==> src/rtl/elastic_stage_chain.sv <==
// Elastic valid/ack pipeline of DEPTH data stages with a combinational ready path across the
// chain, per-stage capture enables, registered occupancy and a synchronous flush.
module elastic_stage_chain #(
  parameter int unsigned DATA_W = 8,
  parameter int unsigned DEPTH  = 4,
  parameter int unsigned CNT_W  = $clog2(DEPTH + 1)
) (
  input  logic              clk,
  input  logic              rst_n,
  input  logic              flush,
  input  logic              in_valid,
  output logic              in_ack,
  input  logic [DATA_W-1:0] in_data,
  output logic              out_valid,
  input  logic              out_ack,
  output logic [DATA_W-1:0] out_data,
  output logic [DEPTH-1:0]  cap,
  output logic [CNT_W-1:0]  occupancy
);

  logic [DEPTH-1:0]  full_q, full_d;
  logic [DEPTH-1:0]  adv;
  logic [DATA_W-1:0] data_q [DEPTH];
  logic [CNT_W-1:0]  occ_q, occ_d;
  logic              en;

  assign en = rst_n & ~flush;

  always_comb begin
    adv    = '0;
    cap    = '0;
    full_d = '0;
    occ_d  = '0;
    in_ack = 1'b0;

    // Advance resolves from the consumer end back so a full chain still moves when out_ack is high.
    adv[DEPTH-1] = full_q[DEPTH-1] & out_ack;
    for (int i = int'(DEPTH) - 2; i >= 0; i--) begin
      adv[i] = full_q[i] & (~full_q[i+1] | adv[i+1]);
    end

    in_ack = en & (~full_q[0] | adv[0]);
    cap[0] = in_ack & in_valid;
    for (int i = 1; i < int'(DEPTH); i++) begin
      cap[i] = en & full_q[i-1] & (~full_q[i] | adv[i]);
    end

    for (int i = 0; i < int'(DEPTH); i++) begin
      full_d[i] = cap[i] | (full_q[i] & ~adv[i]);
      occ_d     = occ_d + CNT_W'(full_d[i]);
    end
  end

  always_ff @(posedge clk) begin
    if (!rst_n) begin
      full_q <= '0;
      occ_q  <= '0;
    end else if (flush) begin
      full_q <= '0;
      occ_q  <= '0;
    end else begin
      full_q <= full_d;
      occ_q  <= occ_d;
    end
  end

  // Data only moves on cap, which is already low during reset and flush.
  always_ff @(posedge clk) begin
    if (!rst_n) begin
      for (int i = 0; i < int'(DEPTH); i++) begin
        data_q[i] <= '0;
      end
    end else begin
      if (cap[0]) begin
        data_q[0] <= in_data;
      end
      for (int i = 1; i < int'(DEPTH); i++) begin
        if (cap[i]) begin
          data_q[i] <= data_q[i-1];
        end
      end
    end
  end

  assign out_valid = full_q[DEPTH-1] & rst_n;
  assign out_data  = data_q[DEPTH-1];
  assign occupancy = occ_q;

endmodule

==> config.mk <==
export PLATFORM = ihp-sg13g2
export DESIGN_NAME = elastic_stage_chain
export DESIGN_NICKNAME = d
export VERILOG_FILES = /design/src/rtl/elastic_stage_chain.sv
export SDC_FILE = /design/constraint.sdc
export NUM_CORES = 1
export LEC_CHECK = 0
export BUFFER_PORTS_ARGS = -buffer_cell sg13g2_buf_2
export CORE_MARGIN = 22
export CORE_UTILIZATION = 56
export DETAILED_ROUTE_END_ITERATION = 16
export MAX_ROUTING_LAYER = Metal4
export PLACE_DENSITY = 0.83
export SLEW_MARGIN = 20
export SYNTH_ARGS = -nofsm -noshare
export SYNTH_HDL_FRONTEND = slang
export SYNTH_SLANG_ARGS = --single-unit
==> constraint.sdc <==
create_clock -name clk -period 1.5 [get_ports clk]
set_input_delay 0.45 -clock clk [delete_from_list [all_inputs] [get_ports clk]]
set_output_delay 0.45 -clock clk [all_outputs]
set_load 0.02 [all_outputs]
# [Word-level counts from Yosys, hierarchy flattened]
# Memory sizes are Yosys's and may differ from the RTL's.
# Cells that the tools add are included.
[totals] mem_count=1 ramBits=32 input_bits=13 register_bits=7
[mem_list] name="data_q" depth=4 word_bits=8 rd=4 rd_ports_with_merged_regs=0 write_ports=4 line="23" source="logic [DATA_W-1:0] data_q [DEPTH];"
[classes] n_reduce_logical=1 n_bitwise=40 addsub=3 mux=17
[op_table] cell="8-bit 2-to-1 mux" n=4
[op_table] cell="1-bit bitwise AND" n=18
[op_table] cell="1-bit 2-to-1 mux" n=13
[op_table] cell="1-bit bitwise OR" n=12
[op_table] cell="1-bit inverter" n=10
[op_table] cell="2-bit by 1-bit adder with 3-bit output" n=1
[op_table] cell="3-bit by 1-bit adder with 3-bit output" n=1
[op_table] cell="1-bit by 1-bit adder with 2-bit output" n=1
[op_table] cell="2-bit OR reduction" n=1

# [Longest topological paths before layout]
# Gate-level depths: netlist (run 1).
[logic_depth] word_depth=14 ltp_mapped=7

# [Worst setup path before layout (run 1)]
# No wires, ideal clock.
[synth_timing] kind="input port to output port" from="in out_ack" to="out cap[0]" slack_ps=-34 arrival_ps=1084 stages=5 n_path_buf=1 required_time_ps=1050 path_cell_list="nor2b_2 and3_1 buf_8 a21oi_1 and2_1"
[synth_via] elab_chain_cells=10
[synth_rtl] element="from (decl)" line="15" source="input logic out_ack,"
[synth_rtl] element="1-bit bitwise AND" line="37" source="adv[DEPTH-1] = full_q[DEPTH-1] & out_ack;"
[synth_rtl] element="1-bit bitwise OR" line="39" source="adv[i] = full_q[i] & (~full_q[i+1] | adv[i+1]);"
[synth_rtl] element="1-bit bitwise AND" line="39"
[synth_rtl] element="1-bit bitwise OR" line="39"
[synth_rtl] element="1-bit bitwise AND" line="39"
[synth_rtl] element="1-bit bitwise OR" line="39"
[synth_rtl] element="1-bit bitwise AND" line="39"
[synth_rtl] element="1-bit bitwise OR" line="42" source="in_ack = en & (~full_q[0] | adv[0]);"
[synth_rtl] element="1-bit bitwise AND" line="42"
[synth_rtl] element="via in_ack" line="12" source="output logic in_ack,"
[synth_rtl] element="1-bit bitwise AND" line="43" source="cap[0] = in_ack & in_valid;"
[synth_rtl] element="to (decl)" line="17" source="output logic [DEPTH-1:0] cap,"
# The timed path passes the listed nets, and every way through them passes these cells.

# [Worst setup path in the final report (run 1)]
[layout_timing] from="in out_ack" to="out cap[0]"
[layout_via] elab_chain_cells=10
[layout_rtl] element="1-bit bitwise AND" line="37"
[layout_rtl] element="1-bit bitwise OR" line="39"
[layout_rtl] element="1-bit bitwise AND" line="39"
[layout_rtl] element="1-bit bitwise OR" line="39"
[layout_rtl] element="1-bit bitwise AND" line="39"
[layout_rtl] element="1-bit bitwise OR" line="39"
[layout_rtl] element="1-bit bitwise AND" line="39"
[layout_rtl] element="1-bit bitwise OR" line="42"
[layout_rtl] element="1-bit bitwise AND" line="42"
[layout_rtl] element="1-bit bitwise AND" line="43"
# No other way between the ends.

==> results of run 1 <==
[state kept, by name, indices dropped and copies added (netlist names)]
signal	cells
data_q	32
full_q	4
occupancy	3
[worst paths after layout]
path | to | slack [ps] | cells after the start
min reg2reg | data_q[3][6]$_SDFFCE_PN0P_ | 290 | 2
min | data_q[3][6]$_SDFFCE_PN0P_ | 290 | 2
max reg2reg | data_q[0][6]$_SDFFCE_PN0P_ | 340 | 6
max | cap[0] | 30 | 6
[cell families after synthesis]
family | synth area share, %
mux | 5.507
flops | 57.98
simple gates | 20.26
other cells | 0.2203
compound gates | 9.251
xor+xnor | 0.8811
buf+inv | 5.892
[area by class of cell]
cell class | instances | share of cell area, %
tie cells | 39 | 7.046
clock buffers | 9 | 3.252
multi-input cells | 122 | 29.63
repair buffers | 52 | 10.70
flip-flops and latches | 39 | 47.56
clock inverters | 1 | 0.1355
inverters | 12 | 1.671
[stage by stage]
step | worst slack (ps) | power (mW)
2_1_floorplan | 15.09 | 1.504
3_5_place_dp | 40.97 | 1.528
6_report | 34.79 | 1.945
5_1_grt | 6.670 | 2.010
3_3_place_gp | 58.59 | 1.526
4_1_cts | 36.82 | 1.961
[critical path: cells and delay by family]
kind                   cells  cell delay [ps]
AND/OR/NAND/NOR            3              340
buffers and inverters      2              150
AO/OA/AOI/OAI              1               80
[metal layers]
| layer | routed length (µm) | vias to the layer above |
|---|---|---|
| Metal4 | 86 | 0 |
| Metal5 | 0 | - |
| Metal3 | 2019 | 18 |
| Metal1 | - | 785 |
| Metal2 | 2614 | 529 |
[cell usage in the layout, fill, tap and decap left out, types with 8 or more instances in the layout]
cell / count
dfrbpq_1: 39
tiehi: 39
buf_2: 29
o21ai_1: 28
nand2_1: 27
buf_1: 23
nand3_1: 17
inv_1: 12
and2_1: 12
mux2_1: 10
buf_4: 9
nor2_1: 8
[power by group through the flow]
stage          Clock [mW]  Sequential [mW]  Combinational [mW]
6_report            0.432             1.43              0.0859
5_1_grt             0.486             1.43              0.0972
4_1_cts             0.450             1.43              0.0844
3_5_place_dp            0             1.44              0.0841
3_3_place_gp            0             1.44              0.0820
2_1_floorplan           0             1.44              0.0615
==> results.sh, run 1 <==
export IMPL_slew_violations=0
export IMPL_place_area_mm2=0.003881
export IMPL_slowest_stage="and3_1"
export IMPL_internal_power_mw=1.681
export IMPL_cts_reportedPaths_clkPinSlew_ps=40
export IMPL_use_metal2_pct=13.91
export IMPL_vdd_drop_max_v=0.002620
export IMPL_synth_seq_cells=39
export IMPL_port_buffers=29
export IMPL_h_tree_depth=3
export IMPL_power_density_mw_per_mm2=484.2
export IMPL_postRouteAntennaNets=0
export IMPL_synth_commonest_cells="dfrbpq_1, o21ai_1, nand2_1, nand3_1, and2_1"
export IMPL_ctsRootBufferMaster="buf_4"
export IMPL_worst_pin_slew_ps=241.7
export IMPL_multi_input_area_mm2=0.001190
export IMPL_numCtsBuffers=9
export IMPL_insertion_delay_ps=220
export IMPL_crit_path_cell_trace="buf_2, nor2b_2, and3_1, a21oi_2, and2_2, buf_2"
export IMPL_diodes=0
export IMPL_ctsLongestPathBuffers=2
export IMPL_drv_fanout=0
export IMPL_hp_class="reg -> reg"
export IMPL_chipWidth_um=120.7
export IMPL_yosysUniqueCellTypes=25
export IMPL_cp_end_kind="output port"
export IMPL_cts_num_sinks=39
export IMPL_leakagePower_nw=125.3
export IMPL_vias=1332
export IMPL_grt_pass1_wl_mm=7.963
export IMPL_r2r_start="full_q[3]$_SDFF_PP0_"
export IMPL_cpMostUsedCell="buf_2"
export IMPL_design_area_mm2=0.004017
export IMPL_startpoint_type="input pin"
export IMPL_gr_usage_metal4_pct=0
export IMPL_grt_pass1_vias=1363
export IMPL_seqCellArea_mm2=0.001911
export IMPL_use_metal3_pct=7.130
export IMPL_initial_core_util_pct=57.11
export IMPL_drt_iter0_markers=60
export IMPL_setup_worst_path_start="out_ack"
export IMPL_synth_avg_cell_area_um2=17.71
export IMPL_path_class="in -> out"
export IMPL_syn_area_mm2=0.003295
export IMPL_coreArea_mm2=0.005770
export IMPL_ys_warn_count=1
export IMPL_grt_max_degree=9
export IMPL_avgViaCountPerCell=4.861
export IMPL_setup_viol=0
export IMPL_final_util_pct=69.62
export IMPL_seq_area_frac_synth_pct=57.98
export IMPL_routabilityCongestion=0.5977
export IMPL_antenna_found_initial=0
export IMPL_crit_arrival_ps=1020
export IMPL_syn_inst=186
export IMPL_die_y_um=120.7
export IMPL_gr_total_overflow=0
export IMPL_grt_usage_pct=7.025
export IMPL_fmaxAchievable_mhz=682.5
export IMPL_io_pins=30
export IMPL_firstDrtPassIters=4
export IMPL_clkPwrFrac_pct=22.2
export IMPL_final_cells=274
export IMPL_hold_ws_ps=285.2
export IMPL_switching_share_pct=13.55
export IMPL_routed_wl_mm=4.720
export IMPL_period_minus_slack_ps=1465
export IMPL_power_frac_seq_pct=73.4
export IMPL_max_slew_margin_pct=90.36
export IMPL_period_share_pct=97.68
export IMPL_hold_viol=0
export IMPL_min_delay_start="data_q[2][6]$_SDFFCE_PN0P_"
export IMPL_cts_resized=0
export IMPL_fill_cells=298
export IMPL_hold_buffers=0
export IMPL_grt_busiest_layer="Metal2"
export IMPL_wire_per_inst_um=17.23
export IMPL_num_tap_cells=0
export IMPL_nets=288
export IMPL_yosys_area_top_type="dfrbpq_1"
export IMPL_fin_worst_skew_ps=8.053
export IMPL_cap_violations=0
export IMPL_yosys_top_cells_area="dfrbpq_1, o21ai_1, nand2_1"
export IMPL_yosysTopAreaCellShare_pct=57.98
export IMPL_worst_ep_required_time_ps=1050
export IMPL_status="finished clean"
export IMPL_synth_flop_cell="dfrbpq_1"
export IMPL_slowest_delay_ps=170
export IMPL_rsz0062_at_grt="false"
export IMPL_yosysMostFrequentCell="dfrbpq_1"
export IMPL_tns_ps=0
export IMPL_cts_tree="built"
export IMPL_drive_gt1_share_pct=17.15
export IMPL_dp_hpwl_mm=3.826
export IMPL_cts_setup_buffers=0
export IMPL_path_max_fanout=4
export IMPL_row_count=20
export IMPL_power_switching_mw=0.2635
export IMPL_syn_to_final_growth_pct=21.92
export IMPL_p_comb_share_pct=4.4
export IMPL_drc=0
export IMPL_dpl_cell_count=264
export IMPL_die_area_mm2=0.01457
Note: power is estimated with default switching activity, not from simulation.
==> run 2: changes to the inputs <==
- CORE_UTILIZATION: 56 -> 55
- PLACE_DENSITY: 0.83 -> 0.82
- SETUP_SLACK_MARGIN: unset -> 0.5
==> run 2 against run 1 <==
Net effect:
- the flow now finishes with violations (negative setup slack)
- register-to-register slack worse by 400 ps
- via count is 23% higher
- clock-buffer cell count stayed put
- global-route usage grew 2.3 points
- critical path depth up 11
- combinational power grew 53%
- final cell count up 11%
- non-clock buffer count increased by 30
- worst setup slack got worse by 120 ps
- sequential power about the same
- wire length up 66%
- design area increased by 22%
- critical endpoint is now full_q[2]$_SDFF_PP0_
==> results.sh, run 2 (synthesis results as in run 1) <==
export IMPL_status="finished with violations"
export IMPL_p_comb_share_pct=6.5
export IMPL_power_switching_mw=0.3053
export IMPL_diodes=0
export IMPL_hold_viol=0
export IMPL_final_util_pct=83.57
export IMPL_crit_arrival_ps=1700
export IMPL_leakagePower_nw=108.4
export IMPL_drv_fanout=0
export IMPL_final_common_cell="tiehi"
export IMPL_period_minus_slack_ps=1590
export IMPL_dpl_cell_count=262
export IMPL_use_metal3_pct=8.225
export IMPL_drc=0
export IMPL_power_density_mw_per_mm2=413.5
export IMPL_routed_wl_mm=7.818
export IMPL_seqCellArea_mm2=0.001929
export IMPL_startpoint_type="input pin"
export IMPL_fmaxAchievable_mhz=629.0
export IMPL_drt_iter0_markers=57
export IMPL_hp_class="reg -> reg"
export IMPL_gr_usage_metal4_pct=0.3669
export IMPL_worst_ep_required_time_ps=1610
export IMPL_port_buffers=29
export IMPL_grt_pass1_vias=1587
export IMPL_max_slew_margin_pct=92.26
export IMPL_setup_worst_path_start="out_ack"
export IMPL_internal_power_mw=1.714
export IMPL_grt_max_degree=9
export IMPL_insertion_delay_ps=240
export IMPL_use_metal2_pct=19.91
export IMPL_multi_input_area_mm2=0.001241
export IMPL_power_frac_seq_pct=70.8
export IMPL_numCtsBuffers=9
export IMPL_die_y_um=121.4
export IMPL_h_tree_depth=3
export IMPL_tns_ps=-89.87
export IMPL_worst_pin_slew_ps=194.0
export IMPL_reg2reg_depth=16
export IMPL_antenna_found_initial=0
export IMPL_place_area_mm2=0.003892
export IMPL_mostFrequentLayoutCells="tiehi, dfrbpq_1, o21ai_1, buf_2, buf_1"
export IMPL_largest_register="data_q"
export IMPL_fill_cells=203
export IMPL_avgViaCountPerCell=5.368
export IMPL_period_share_pct=106.0
export IMPL_path_class="in -> reg"
export IMPL_switching_share_pct=15.12
export IMPL_final_cells=304
export IMPL_syn_to_final_growth_pct=48.18
export IMPL_drive_gt1_share_pct=31.25
export IMPL_nets=318
export IMPL_cts_num_sinks=39
export IMPL_postRouteAntennaNets=0
export IMPL_report_power_total_mw=2.019
export IMPL_firstDrtPassIters=4
export IMPL_io_pins=30
export IMPL_grt_pass1_wl_mm=10.25
export IMPL_cap_violations=0
export IMPL_clkPwrFrac_pct=22.7
export IMPL_dp_hpwl_mm=3.910
export IMPL_initial_core_util_pct=56.40
export IMPL_slew_violations=0
export IMPL_setup_viol=1
export IMPL_grt_usage_pct=9.373
export IMPL_rsz0062_at_grt="true"
export IMPL_hold_path_endpoint="data_q[3][5]$_SDFFCE_PN0P_"
export IMPL_wire_per_inst_um=25.72
export IMPL_die_area_mm2=0.01474
export IMPL_vdd_drop_max_v=0.002927
export IMPL_hold_depth=2
export IMPL_place_ws_ps=29.62
export IMPL_chipWidth_um=121.4
export IMPL_fin_worst_skew_ps=15.35
export IMPL_coreArea_mm2=0.005842
export IMPL_violations="negative setup slack"
export IMPL_path_max_fanout=3
export IMPL_hold_ws_ps=286.7
export IMPL_design_area_mm2=0.004883
export IMPL_r2r_end="full_q[2]$_SDFF_PP0_"
export IMPL_ctsLongestPathBuffers=2
export IMPL_cts_tree="built"
export IMPL_ctsRootBufferMaster="buf_4"
export IMPL_num_tap_cells=0
export IMPL_routabilityCongestion=0.5812
export IMPL_setup_ws_ps=-89.87
export IMPL_r2r_start="full_q[3]$_SDFF_PP0_"
export IMPL_reg2reg_slack_ps=-60
export IMPL_min_delay_start="data_q[2][5]$_SDFFCE_PN0P_"
export IMPL_cts_reportedPaths_clkPinSlew_ps=50
export IMPL_largest_reg_flops=32
export IMPL_vias=1632
export IMPL_row_count=20
export IMPL_grt_busiest_layer="Metal2"
export IMPL_cp_end_kind="flip-flop"
export IMPL_gr_total_overflow=0
==> run 2: changes by cell type in the layout (fill, tap and decap cells not counted), moves of 5 or more <==
cell      delta
dfrbpq_2    +10
buf_8       +19
nand2_1      -9
nand2_2      +9
buf_1        +5
buf_16       +7
dfrbpq_1    -10
==> run 2: power by group through the flow <==
| stage | Combinational [mW] | Sequential (mW) | Clock, mW |
|---|---|---|---|
| after floorplan | 0.0729 | 1.44 | 0 |
| after global placement | 0.0830 | 1.44 | 0 |
| after detailed placement | 0.0863 | 1.44 | 0 |
| after CTS | 0.115 | 1.43 | 0.452 |
| after global routing | 0.140 | 1.43 | 0.509 |
| final | 0.131 | 1.43 | 0.459 |
==> run 2: cell type report <==
cell class | instances | area share [%]
Sequential cell | 39 | 39.50
Multi-Input combinational cell | 122 | 25.42
Timing Repair Buffer | 82 | 25.05
Tie cell | 39 | 5.797
Clock buffer | 9 | 2.676
Inverter | 12 | 1.449
Clock inverter | 1 | 0.1115
==> run 2: how the worst max path moves through the flow <==
| stage | slack, ps | endpoint |
|---|---|---|
| floorplan | 50 | cap[0] |
| global placement | 70 | cap[1] |
| detailed placement | 30 | data_q[3][4]$_SDFFCE_PN0P_ |
| CTS | 70 | cap[0] |
| global route | -120 | full_q[2]$_SDFF_PP0_ |
| finish | -90 | full_q[2]$_SDFF_PP0_ |
==> run 2: what timing repair did <==
item,CTS,global route
cloned,0,0
setup buffers,25,7
hold buffers,0,0
endpoints found under the hold margin,0,0
setup endpoints to repair,38,50
gates resized for setup,36,41
pin swaps,10,10
==> run 2: layer usage <==
metal | part of all wire [%] | vias to the layer above | wire [µm]
Metal1 | - | 840 | -
Metal2 | 59 | 718 | 4607
Metal3 | 35 | 74 | 2708
Metal4 | 6.4 | 0 | 501
Metal5 | 0 | - | 0
==> run 2: worst max-delay path, cell delays in order <==
cell	delay [ps]
buf_16	60
nor2b_2	60
buf_1	70
buf_1	70
nand2_2	70
buf_1	90
buf_1	80
buf_2	80
buf_1	70
buf_1	80
buf_1	80
buf_2	80
buf_2	80
buf_2	70
buf_1	60
buf_2	80
a21oi_2	80
